--- src/rtl/ram_load_ctrl_pkg.sv ---
// Shared definitions for the RAM front-end controller: default widths and
// the FSM state encoding.
package ram_load_ctrl_pkg;

  localparam int ADDR_W_DEF = 8;
  localparam int DATA_W_DEF = 16;

  localparam logic [2:0] S_IDLE   = 3'd0;
  localparam logic [2:0] S_RD_ACK = 3'd1;
  localparam logic [2:0] S_WR_ACK = 3'd2;
  localparam logic [2:0] S_L_CNT  = 3'd3;
  localparam logic [2:0] S_L_HI   = 3'd4;
  localparam logic [2:0] S_L_LO   = 3'd5;

  // True in every state where the UART loader owns the RAM.
  function automatic logic is_load_state(input logic [2:0] s);
    return (s == S_L_CNT) || (s == S_L_HI) || (s == S_L_LO);
  endfunction

endpackage

--- src/rtl/ram_load_ctrl_timeout_cnt.sv ---
// Inter-byte timeout for the UART loader. Counts enabled cycles since the
// last clear; expire is asserted combinationally on the TIMEOUT-th
// consecutive enabled, uncleared cycle.
module ram_load_ctrl_timeout_cnt #(
  parameter int TIMEOUT = 50000
) (
  input  logic clk,
  input  logic rst,
  input  logic clear,
  input  logic enable,
  output logic expire
);

  localparam int CW = (TIMEOUT > 2) ? $clog2(TIMEOUT) : 1;
  localparam logic [CW-1:0] LAST = CW'(TIMEOUT - 1);

  logic [CW-1:0] cnt;

  assign expire = enable & ~clear & (cnt == LAST);

  // Idle-cycle counter; restarts on clear and after expiring.
  always_ff @(posedge clk) begin
    if (rst || clear) begin
      cnt <= '0;
    end else if (enable) begin
      if (cnt == LAST) cnt <= '0;
      else             cnt <= cnt + 1'b1;
    end
  end

endmodule

--- src/rtl/ram_load_ctrl.sv ---
// Front-end for the 256x16 block RAM. Sole driver of the RAM port: serves
// CPU single-word accesses (req held until a 1-cycle ack) and boot-loads the
// RAM from a UART byte stream (count byte, then hi/lo pairs per word).
//
// Handshake: cpu_req with cpu_we/cpu_addr/cpu_wdata is held stable by the CPU
// until cpu_ack; the request is accepted in an IDLE cycle, cpu_ack pulses in
// the following cycle (with cpu_rdata for reads), and the CPU must drop or
// change its request after the ack cycle. rx_valid is a 1-cycle strobe with
// no back-pressure.
module ram_load_ctrl
  import ram_load_ctrl_pkg::*;
#(
  parameter int ADDR_W  = ADDR_W_DEF,
  parameter int DATA_W  = DATA_W_DEF,
  parameter int TIMEOUT = 50000
) (
  input  logic              clk,
  input  logic              rst,
  input  logic              cpu_req,
  input  logic              cpu_we,
  input  logic [ADDR_W-1:0] cpu_addr,
  input  logic [DATA_W-1:0] cpu_wdata,
  output logic              cpu_ack,
  output logic [DATA_W-1:0] cpu_rdata,
  input  logic [7:0]        rx_data,
  input  logic              rx_valid,
  input  logic              load_start,
  output logic              load_busy,
  output logic              load_done,
  output logic              load_err,
  output logic [ADDR_W-1:0] ram_addr,
  output logic [DATA_W-1:0] ram_wdata,
  input  logic [DATA_W-1:0] ram_rdata,
  output logic              ram_ce,
  output logic              ram_we,
  output logic              ram_re,
  output logic [2:0]        dbg_state
);

  logic [2:0]        state, nxt;
  logic [ADDR_W-1:0] load_addr;
  logic [8:0]        word_cnt;   // 1..256; a count byte of 0 means 256
  logic [7:0]        hi_byte;
  logic              tmo_expire;
  logic              last_word;

  assign load_busy = is_load_state(state);
  assign cpu_ack   = (state == S_RD_ACK) || (state == S_WR_ACK);
  assign cpu_rdata = (state == S_RD_ACK) ? ram_rdata : '0;
  assign ram_ce    = ram_we | ram_re;
  assign dbg_state = state;
  assign last_word = (state == S_L_LO) && rx_valid && (word_cnt == 9'd1);

  // Timer runs only while loading; any byte or any non-load cycle restarts it,
  // so it is already clear on entry to L_CNT.
  ram_load_ctrl_timeout_cnt #(.TIMEOUT(TIMEOUT)) u_tmo (
    .clk    (clk),
    .rst    (rst),
    .clear  (rx_valid | ~load_busy),
    .enable (load_busy),
    .expire (tmo_expire)
  );

  // Next state and RAM strobes; strobes are suppressed while in reset.
  always_comb begin
    nxt       = state;
    ram_we    = 1'b0;
    ram_re    = 1'b0;
    ram_addr  = cpu_addr;
    ram_wdata = cpu_wdata;
    case (state)
      S_IDLE: begin
        if (load_start) begin
          nxt = S_L_CNT;
        end else if (cpu_req) begin
          if (cpu_we) begin
            ram_we = ~rst;
            nxt    = S_WR_ACK;
          end else begin
            ram_re = ~rst;
            nxt    = S_RD_ACK;
          end
        end
      end
      S_RD_ACK, S_WR_ACK: nxt = S_IDLE;
      S_L_CNT: begin
        if (rx_valid)        nxt = S_L_HI;
        else if (tmo_expire) nxt = S_IDLE;
      end
      S_L_HI: begin
        if (rx_valid)        nxt = S_L_LO;
        else if (tmo_expire) nxt = S_IDLE;
      end
      S_L_LO: begin
        if (rx_valid) begin
          ram_we    = ~rst;
          ram_addr  = load_addr;
          ram_wdata = DATA_W'({hi_byte, rx_data});
          nxt       = (word_cnt == 9'd1) ? S_IDLE : S_L_HI;
        end else if (tmo_expire) begin
          nxt = S_IDLE;
        end
      end
      default: nxt = S_IDLE;
    endcase
  end

  // State, loader registers and the registered done/err pulses.
  always_ff @(posedge clk) begin
    if (rst) begin
      state     <= S_IDLE;
      load_addr <= '0;
      word_cnt  <= '0;
      hi_byte   <= '0;
      load_done <= 1'b0;
      load_err  <= 1'b0;
    end else begin
      state     <= nxt;
      load_done <= last_word;
      load_err  <= load_busy & tmo_expire;
      if (rx_valid) begin
        case (state)
          S_L_CNT: begin
            word_cnt  <= (rx_data == 8'd0) ? 9'd256 : {1'b0, rx_data};
            load_addr <= '0;
          end
          S_L_HI: hi_byte <= rx_data;
          S_L_LO: begin
            load_addr <= load_addr + 1'b1;
            word_cnt  <= word_cnt - 9'd1;
          end
          default: ;
        endcase
      end
    end
  end

endmodule

--- config.mk ---
export PLATFORM = asap7
export DESIGN_NAME = ram_load_ctrl
export DESIGN_NICKNAME = d
export VERILOG_FILES = /design/src/rtl/ram_load_ctrl_pkg.sv /design/src/rtl/ram_load_ctrl_timeout_cnt.sv /design/src/rtl/ram_load_ctrl.sv
export SDC_FILE = /design/constraint.sdc
export NUM_CORES = 1
export LEC_CHECK = 0
export BUFFER_PORTS_ARGS = -buffer_cell BUFx2_ASAP7_75t_R
export CORE_MARGIN = 1
export CORE_UTILIZATION = 40
export CORNER = TC
export DETAILED_ROUTE_END_ITERATION = 16
export PLACE_DENSITY = 0.8
export SETUP_SLACK_MARGIN = 2.0
export SYNTH_ARGS = -nofsm -noshare
export SYNTH_HDL_FRONTEND = slang
export SYNTH_SLANG_ARGS = --single-unit
--- constraint.sdc ---
# times in ps, capacitances in fF
create_clock -name clk -period 255 [get_ports clk]
set_input_delay 25.5 -clock clk [delete_from_list [all_inputs] [get_ports clk]]
set_output_delay 25.5 -clock clk [all_outputs]
set_load 1 [all_outputs]
# --- Word-level counts from Yosys, hierarchy flattened ---
# Index checks and enable logic that the tools add are counted.
word_totals:
  ff_bits: 46
  in_bits: 54
  out_inout_bits: 50
  elab_cells: 64
op_classes:
  n_addsub: 3
  n_eq_ne: 8
  mux: 27
  n_bitwise: 8
  reduce_logical: 11
op_table:
  columns: ["cell", "count"]
  rows:
  - ["two-way mux 16 bit", 4]
  - ["two-way mux 3 bit", 7]
  - ["case mux 9 bit (2 select lines)", 1]
  - ["adder 16 x 1 -> 16 bit (second input constant)", 1]
  - ["== test 16 bit (second input constant)", 1]
  - ["two-way mux 8 bit", 2]
  - ["case mux 8 bit (2 select lines)", 1]
  - ["case mux 3 bit (4 select lines)", 1]
  - ["== test 9 x 1 -> 1 bit (second input constant)", 1]
  - ["two-way mux 9 bit", 1]
  - ["subtractor 9 x 1 -> 9 bit (second input constant)", 1]
  - ["adder 8 x 1 -> 8 bit (second input constant)", 1]
  - ["zero test 8 bit", 1]
  - ["two-way mux 1 bit", 8]
  - ["== test 3 x 2 -> 1 bit (second input constant)", 2]
  - ["== test 3 bit (second input constant)", 2]
  - ["logical OR 1 bit", 4]
  - ["AND reduction 2 bit", 2]
  - ["bitwise AND 1 bit", 3]
  - ["== test 3 x 1 -> 1 bit (second input constant)", 1]
  - ["zero test 3 bit", 1]
  - ["!= test 3 bit (second input constant)", 1]
  - ["inverter 1 bit", 3]
  - ["logical AND 1 bit", 2]
  - ["other kinds (4)", 5]

# --- Logic depth before layout (Yosys ltp) ---
# Gate-level depths: netlist (run 1).
depth:
  depth_word: 11
  mapped_depth: 8
  mapped_depth_nobuf: 5

# --- Hierarchy ---
# A second synthesis (run 1) with hierarchy kept.
hier_totals:
  cells_unflattened: 372
  area_unflattened_um2: 45.052
by_module_without_submodules:
  columns: ["mod", "n_inst", "cells_each", "area_per_inst_um2", "seq_area_each_um2"]
  rows:
  - ["ram_load_ctrl", 1, 274, 32.353, 8.748]
  - ["ram_load_ctrl_timeout_cnt", 1, 98, 12.699, 4.666]

# --- Least setup slack after synthesis (run 1) ---
# Ideal clock, no wire load.
synth_path:
  path_type: "flip-flop to flip-flop"
  startpoint: "register u_tmo.cnt[0]"
  endpoint: "register u_tmo.cnt[11]"
  setup_time_ps: 20.2
  arrival_ps: 253.0
  required_time_ps: 234.8
  path_slack_ps: -18.2
  stages_incl_launch_ff: 7
  path_buffers: 1
  period_less_slack_ps: 273.2
  path_cell_list: "DFFHQNx1 -> OR4x1 -> OR4x1 -> AO21x2 -> BUFx12f -> OAI21x1 -> AND3x2"
synth_via:
  elab_chain_cells: 2
  elab_cells_between_ends: 3
  classes_between: "add/sub (1); eq/ne (1); mux (1)"
synth_lines:
  columns: ["element", "line_no", "text"]
  rows:
  - ["from (decl)", "ram_load_ctrl_timeout_cnt.sv:17", "logic [CW-1:0] cnt;"]
  - ["from (signal assigned)", "ram_load_ctrl_timeout_cnt.sv:27", "else cnt <= cnt + 1'b1;"]
  - ["adder 16 x 1 -> 16 bit or == test 16 bit (tied branches)", "ram_load_ctrl_timeout_cnt.sv:27, ram_load_ctrl_timeout_cnt.sv:26", null]
  - ["two-way mux 16 bit (*)", "ram_load_ctrl_timeout_cnt.sv:26", "if (cnt == LAST) cnt <= '0;"]
# Mark *: on every way between the ends. The rest lies on a longest branch, timed or not.
# A chain may end at the register's enable or synchronous reset.

# --- Final worst setup path (run 1) ---
layout_path:
  startpoint: "register state[2] (netlist: dbg_state[2])"
  endpoint: "output ram_re"
layout_via:
  elab_chain_cells: 2
layout_lines:
  columns: ["element", "line_no", "text"]
  rows:
  - ["from (decl)", "ram_load_ctrl.sv:40", "logic [2:0] state, nxt;"]
  - ["from (signal assigned)", "ram_load_ctrl.sv:118", "state <= nxt;"]
  - ["zero test 3 bit", "ram_load_ctrl.sv:71", "case (state)"]
  - ["two-way mux 1 bit", "ram_load_ctrl.sv:71", null]
  - ["to (decl)", "ram_load_ctrl.sv:36", "output logic ram_re,"]
# Every way passes these cells.

==> results of run 1 <==
[worst max-delay path by stage]
stage / cells after the start / end / from
detailed placement: 6 / u_tmo.cnt[8] / dbg_state[2]
global route: 7 / ram_re / dbg_state[2]
finish: 7 / ram_re / dbg_state[2]
global placement: 6 / u_tmo.cnt[8] / dbg_state[2]
floorplan: 6 / u_tmo.cnt[11] / u_tmo.cnt[0]
CTS: 7 / ram_re / dbg_state[2]
[registers in the layout, indices dropped and copies added (netlist names)]
name       flops
load_err       1
dbg_state      3
u_tmo.cnt     16
load_addr      8
word_cnt       9
load_done      1
hi_byte        8
[per-layer routing]
layer	track usage (%)	share of wire, %	up-vias
M1	-	-	1589
M2	18.68	37	2126
M3	17.98	49	258
M4	2.302	9.1	57
M5	1.998	4.6	0
M6	0	0	0
M7	0	0	-
[stage by stage]
step                setup WS, ps  TNS [ps]  hold WS (ps)
floorplan                 -17.20    -91.43         34.60
global placement           3.342         0         56.28
detailed placement        -1.897    -1.897         56.70
CTS                       -56.71     -2803         1.582
global route              -68.57     -3698        0.1295
finish                    -60.22     -3150         3.526
[cells by family after synthesis]
kind of cell           after synthesis
AND/OR/NAND/NOR                    145
AO/OA/AOI/OAI                      105
flip-flops                          46
XOR/XNOR                             7
buffers and inverters               58
[synthesized netlist by cell type (all sizes together)]
cell | instances | area share, %
DFFHQN | 46 | 31
AND2 | 45 | 9.2
AO21 | 43 | 8.8
INV | 36 | 3.9
BUF | 22 | 4.6
NAND2 | 20 | 4.2
NOR2 | 19 | 3.9
OR3 | 17 | 3.5
OAI21 | 14 | 3.8
AND3 | 13 | 2.8
OA211 | 13 | 3.5
OR4 | 12 | 2.9
AND4 | 11 | 2.6
AOI21 | 11 | 3.0
AO32 | 7 | 1.9
OA21 | 6 | 1.4
AO22 | 4 | 1.2
OR2 | 4 | 0.82
XOR2 | 4 | 1.5
AOI211 | 3 | 1.2
OR5 | 3 | 0.82
XNOR2 | 3 | 1.1
AOI221 | 2 | 0.95
AO221 | 1 | 0.34
NOR3 | 1 | 0.37
OAI22 | 1 | 0.34
[cells in the final DEF, fill, tap and decap left out, types with 4 or more instances in the layout]
cell       n
AOI21x1   11
OA21x2     6
AO21x1    41
NAND2x1   17
OR2x2      4
AND2x2    44
DFFHQNx1  45
OAI21x1   14
BUFx6f    25
OA211x2   13
AO32x1     7
BUFx2     97
INVx1     33
XOR2x2     4
NOR2x1    16
OR3x1     16
AND4x1    11
BUFx3     62
AND3x1     9
OR4x1     12
[timing repair]
| action | CTS | global route |
|---|---|---|
| setup endpoints to repair | 58 | 81 |
| endpoints found under the hold margin | 10 | 0 |
| setup buffers | 14 | 11 |
| cloned | 8 | 0 |
| pin swaps | 14 | 19 |
| hold buffers | 10 | 0 |
| resized for setup | 34 | 47 |
[area by class of cell]
class	instances	area, sq um
multi-input cells	258	26.56
well taps	76	2.216
clock buffers	8	0.7582
repair buffers	180	16.23
fillers	485	44.95
flip-flops and latches	46	13.43
inverters	36	1.677
[where the power goes]
group          internal, W  total [W]  switching, W  leakage (nW)
registers         0.000215   0.000218    0.00000227          10.1
clock network    0.0000473   0.000115     0.0000679         0.853
logic            0.0000661   0.000114     0.0000480          57.4
total             0.000329   0.000447      0.000118          68.4
==> impl_metrics.json, run 1 <==
{
  "status": "finished, violations left",
  "violations": "negative setup slack",
  "dp.cells": 558,
  "min_path_cells": 2,
  "power_density_nw_per_um2": 7341,
  "fin_skew_ps": 6.355,
  "nets": 581,
  "finalWorstSetupSlack_ps": -60.22,
  "cpMaxStageDelayCell": "DFFHQNx2",
  "min_period_ps": 315.2,
  "ys_seq_area_share_pct": 31.29,
  "wl_m2_microns": 415,
  "critPathArrivalTime_ps": 290,
  "hp-class": "in2reg",
  "cts_made_buffers": 5,
  "drtIter0Drc": 83,
  "critPathMaxFanout": 4,
  "stdcell_count": 604,
  "synth.avg_cell_area_sq_um": 0.1187,
  "ctsLongestPathBuffers": 2,
  "root_buffer": "BUFx2",
  "cap_violations": 0,
  "setup_violations": 78,
  "area_growth_pct": 42.01,
  "start_util_pct": 40.51,
  "dieArea_sq_um": 152.5,
  "die_w_microns": 12.35,
  "holdCritStartpoint": "rx_data[1]",
  "cts_tree": "done",
  "crit_buf_inv": 4,
  "wl_per_cell_microns": 1.858,
  "grt_pass1_wl_microns": 1735,
  "final_util_pct": 57.52,
  "viasPerCell": 6.672,
  "irDropWorstVdd_mv": 2.825,
  "crit_family": "simple AND/OR/NAND/NOR gates",
  "worst_setup_path_start_kind": "flip-flop",
  "vias": 4030,
  "layout-drive-gt1-share_pct": 53.98,
  "worstPathCellList": "BUFx6f -> AND3x1 -> INVx1 -> OR3x1 -> OR3x1 -> INVx1 -> BUFx3",
  "rows": 38,
  "yosys_warnings": 1,
  "htreeDepth": 2,
  "period_share_pct": 123.6,
  "worst_setup_path_end_kind": "output pin",
  "synth_cells": 361,
  "r2r-start": "dbg_state[2]",
  "dieHeight_microns": 12.35,
  "hold_end": "hi_byte[1]",
  "io_buffers": 103,
  "r2r_cells": 9,
  "finalInstanceArea_sq_um": 60.87,
  "final-hold-violation-count": 0,
  "ys_types": 34,
  "yosys.area_share.adder_pct": 0,
  "power_w": 0.0004468,
  "numClockSinks": 46,
  "dr_wl_m4_microns": 102,
  "netlist_area_sq_um": 42.87,
  "synth-xor-area-share_pct": 2.619,
  "dr.pass1.iters": 4,
  "synth_comb_area_leader": "simple AND/OR/NAND/NOR gates",
  "synth_compound_area_share_pct": 26.60,
  "rsz0062_at_grt": "yes",
  "clk_latency_ps": 56,
  "grt_pass1_vias": 3767,
  "routed_wirelength_microns": 1122,
  "place_congestion": 0.5569,
  "timing.rr.end": "u_tmo.cnt[13]",
  "drc_errors": 0,
  "place_hpwl_microns": 782.6,
  "worst_slew_pin_slew_ps": 117.9,
  "synth_seq_cells": 46,
  "placed_cell_area_sq_um": 54.49,
  "antennaDiodeCount": 0,
  "crit_type": "reg2out",
  "synth_nets": 415,
  "r2r_setup_slack_ps": -45,
  "io_pins": 104,
  "relSlewSlack_pct": 63.15,
  "synthSimpleGateAreaFrac_pct": 30.99,
  "critPathMaxStageDelay_ps": 78,
  "clkSlewWorstSetupHoldPaths_ps": 42,
  "grt_max_degree": 20,
  "timing.final.max_slew_violations": 0,
  "overflow": 0,
  "core_area_sq_um": 105.8,
  "antenna_left": 0,
  "required_ps": 230,
  "wl_m3_microns": 551,
  "grt.total_usage_pct": 8.466,
  "max_freq_ghz": 3.172,
  "leakage_nw": 68.35
}
Power figures use the tool's default switching activity.
==> run 2: changes to the inputs <==
==> constraint.sdc (replaced) <==
# times in ps, capacitances in fF
create_clock -name clk -period 255 [get_ports clk]
set_input_delay 51 -clock clk [delete_from_list [all_inputs] [get_ports clk]]
set_output_delay 51 -clock clk [all_outputs]
set_load 1 [all_outputs]
==> impl_metrics.json, run 2 (same netlist as run 1, synthesis figures left out) <==
{
  "status": "finished, violations left",
  "violations": "negative setup slack",
  "finalInstanceArea_sq_um": 62.62,
  "final_common_cell": "BUFx2",
  "min_period_ps": 337.1,
  "wl_m3_microns": 572,
  "cap_violations": 0,
  "nets": 595,
  "relSlewSlack_pct": 84.35,
  "worst_setup_path_start_kind": "flip-flop",
  "final-hold-violation-count": 0,
  "wl_m2_microns": 405,
  "drc_errors": 0,
  "grt_max_degree": 19,
  "max_freq_ghz": 2.966,
  "io_buffers": 103,
  "hold-worst-slack_ps": 11.50,
  "irDropWorstVdd_mv": 3.009,
  "area_growth_pct": 46.09,
  "drtIter0Drc": 71,
  "routed_wirelength_microns": 1160,
  "rows": 38,
  "start_util_pct": 40.51,
  "regMostFlops": "u_tmo.cnt",
  "die_w_microns": 12.35,
  "io_pins": 104,
  "crit_type": "reg2out",
  "hp-class": "in2reg",
  "numClockSinks": 46,
  "clk_latency_ps": 61,
  "largestRegisters": "u_tmo.cnt x16, word_cnt x9",
  "critPathMaxFanout": 11,
  "place_hpwl_microns": 792.7,
  "top_layer_used": "M5",
  "worst_slew_pin_slew_ps": 50.07,
  "power_density_nw_per_um2": 7855,
  "grt_pass1_wl_microns": 1721,
  "htreeDepth": 2,
  "finalWorstSetupSlack_ps": -82.12,
  "ctsHoldBuffers": 0,
  "clkSlewWorstSetupHoldPaths_ps": 45,
  "antennaDiodeCount": 0,
  "leakage_nw": 71.80,
  "viasPerCell": 6.565,
  "nFillCells": 501,
  "timing.final.max_slew_violations": 0,
  "setup_violations": 87,
  "dieArea_sq_um": 152.5,
  "overflow": 0,
  "placed_cell_area_sq_um": 56.19,
  "worst_setup_path_end_kind": "output pin",
  "power_w": 0.0004919,
  "largest_reg_flops": 16,
  "ctsLongestPathBuffers": 2,
  "dr.pass1.iters": 4,
  "final_cell_mix": "BUFx2, BUFx3, DFFHQNx1",
  "critPathArrivalTime_ps": 286,
  "vias": 4057,
  "dr_wl_m4_microns": 120,
  "cts_tree": "done",
  "antenna_left": 0,
  "grt.total_usage_pct": 8.464,
  "required_ps": 204,
  "cts_made_buffers": 5,
  "period_share_pct": 132.2,
  "fin_skew_ps": 7.633,
  "wl_per_cell_microns": 1.877,
  "root_buffer": "BUFx2",
  "dieHeight_microns": 12.35,
  "layout-drive-gt1-share_pct": 55.17,
  "place_congestion": 0.5493,
  "rsz0062_at_grt": "yes",
  "core_area_sq_um": 105.8,
  "grt_pass1_vias": 3763
}
run 2: cell count changes in the layout (fill, tap and decap cells not counted), sizes merged:
cell  before  now
INV       36   38
OR3       18   17
BUF      188  201
run 2: report_power, final:
part / total [W] / internal, W / switching (W)
Clock: 0.000145 / 0.0000643 / 0.0000805
Sequential: 0.000218 / 0.000215 / 0.00000304
Combinational: 0.000129 / 0.0000774 / 0.0000513
Total: 0.000492 / 0.000357 / 0.000135
run 2: worst max-delay path, stage by stage, from the launching register on:
cell	delay, ps
DFFHQNx1	77
INVx4	14
AND3x2	25
NAND2x2	24
BUFx6f	29
NOR2x1	11
AO21x1	23
BUFx2	19
run 2: final cells by class:
type / instances / area, sq um / area share (%)
multi-input cells: 257 / 26.64 / 42.54
repair buffers: 195 / 17.61 / 28.13
flip-flops and latches: 46 / 13.43 / 21.44
well taps: 76 / 2.216 / 3.539
inverters: 36 / 1.706 / 2.724
clock buffers: 6 / 0.8019 / 1.281
clock inverters: 2 / 0.2187 / 0.3492
run 2: what timing repair did:
action | 4_1_cts | 5_1_grt
hold endpoints to repair | 0 | 0
gates resized for setup | 54 | 15
setup endpoints to repair | 66 | 87
setup buffers | 22 | 12
cloned | 6 | 1
pin swaps | 30 | 24
run 2: path summary, 6_finish.rpt:
path / start / to / slack (ps) / depth (start not counted)
setup reg to reg: dbg_state[1] / hi_byte[3] / -37 / 9
hold reg to reg: u_tmo.cnt[12] / u_tmo.cnt[12] / 62 / 1
setup / recovery: dbg_state[0] / ram_addr[3] / -82 / 7
hold / removal: cpu_we / dbg_state[1] / 11 / 3
run 2: routing by layer:
layer,vias up,global-route usage (%)
M1,1615,-
M2,2118,18.06
M3,256,18.24
M4,68,2.513
M5,0,2.107
M6,0,0
M7,-,0
run 2: metrics by stage:
stage	setup slack, ps	cells	TNS, ps	util (%)
floorplan	-17.20	361	-404.2	-
global placement	-9.906	574	-115.0	53.10
detailed placement	-12.28	574	-237.3	53.10
CTS	-77.14	608	-3613	57.95
global route	-93.01	618	-5281	59.18
finish	-82.12	618	-4435	59.18
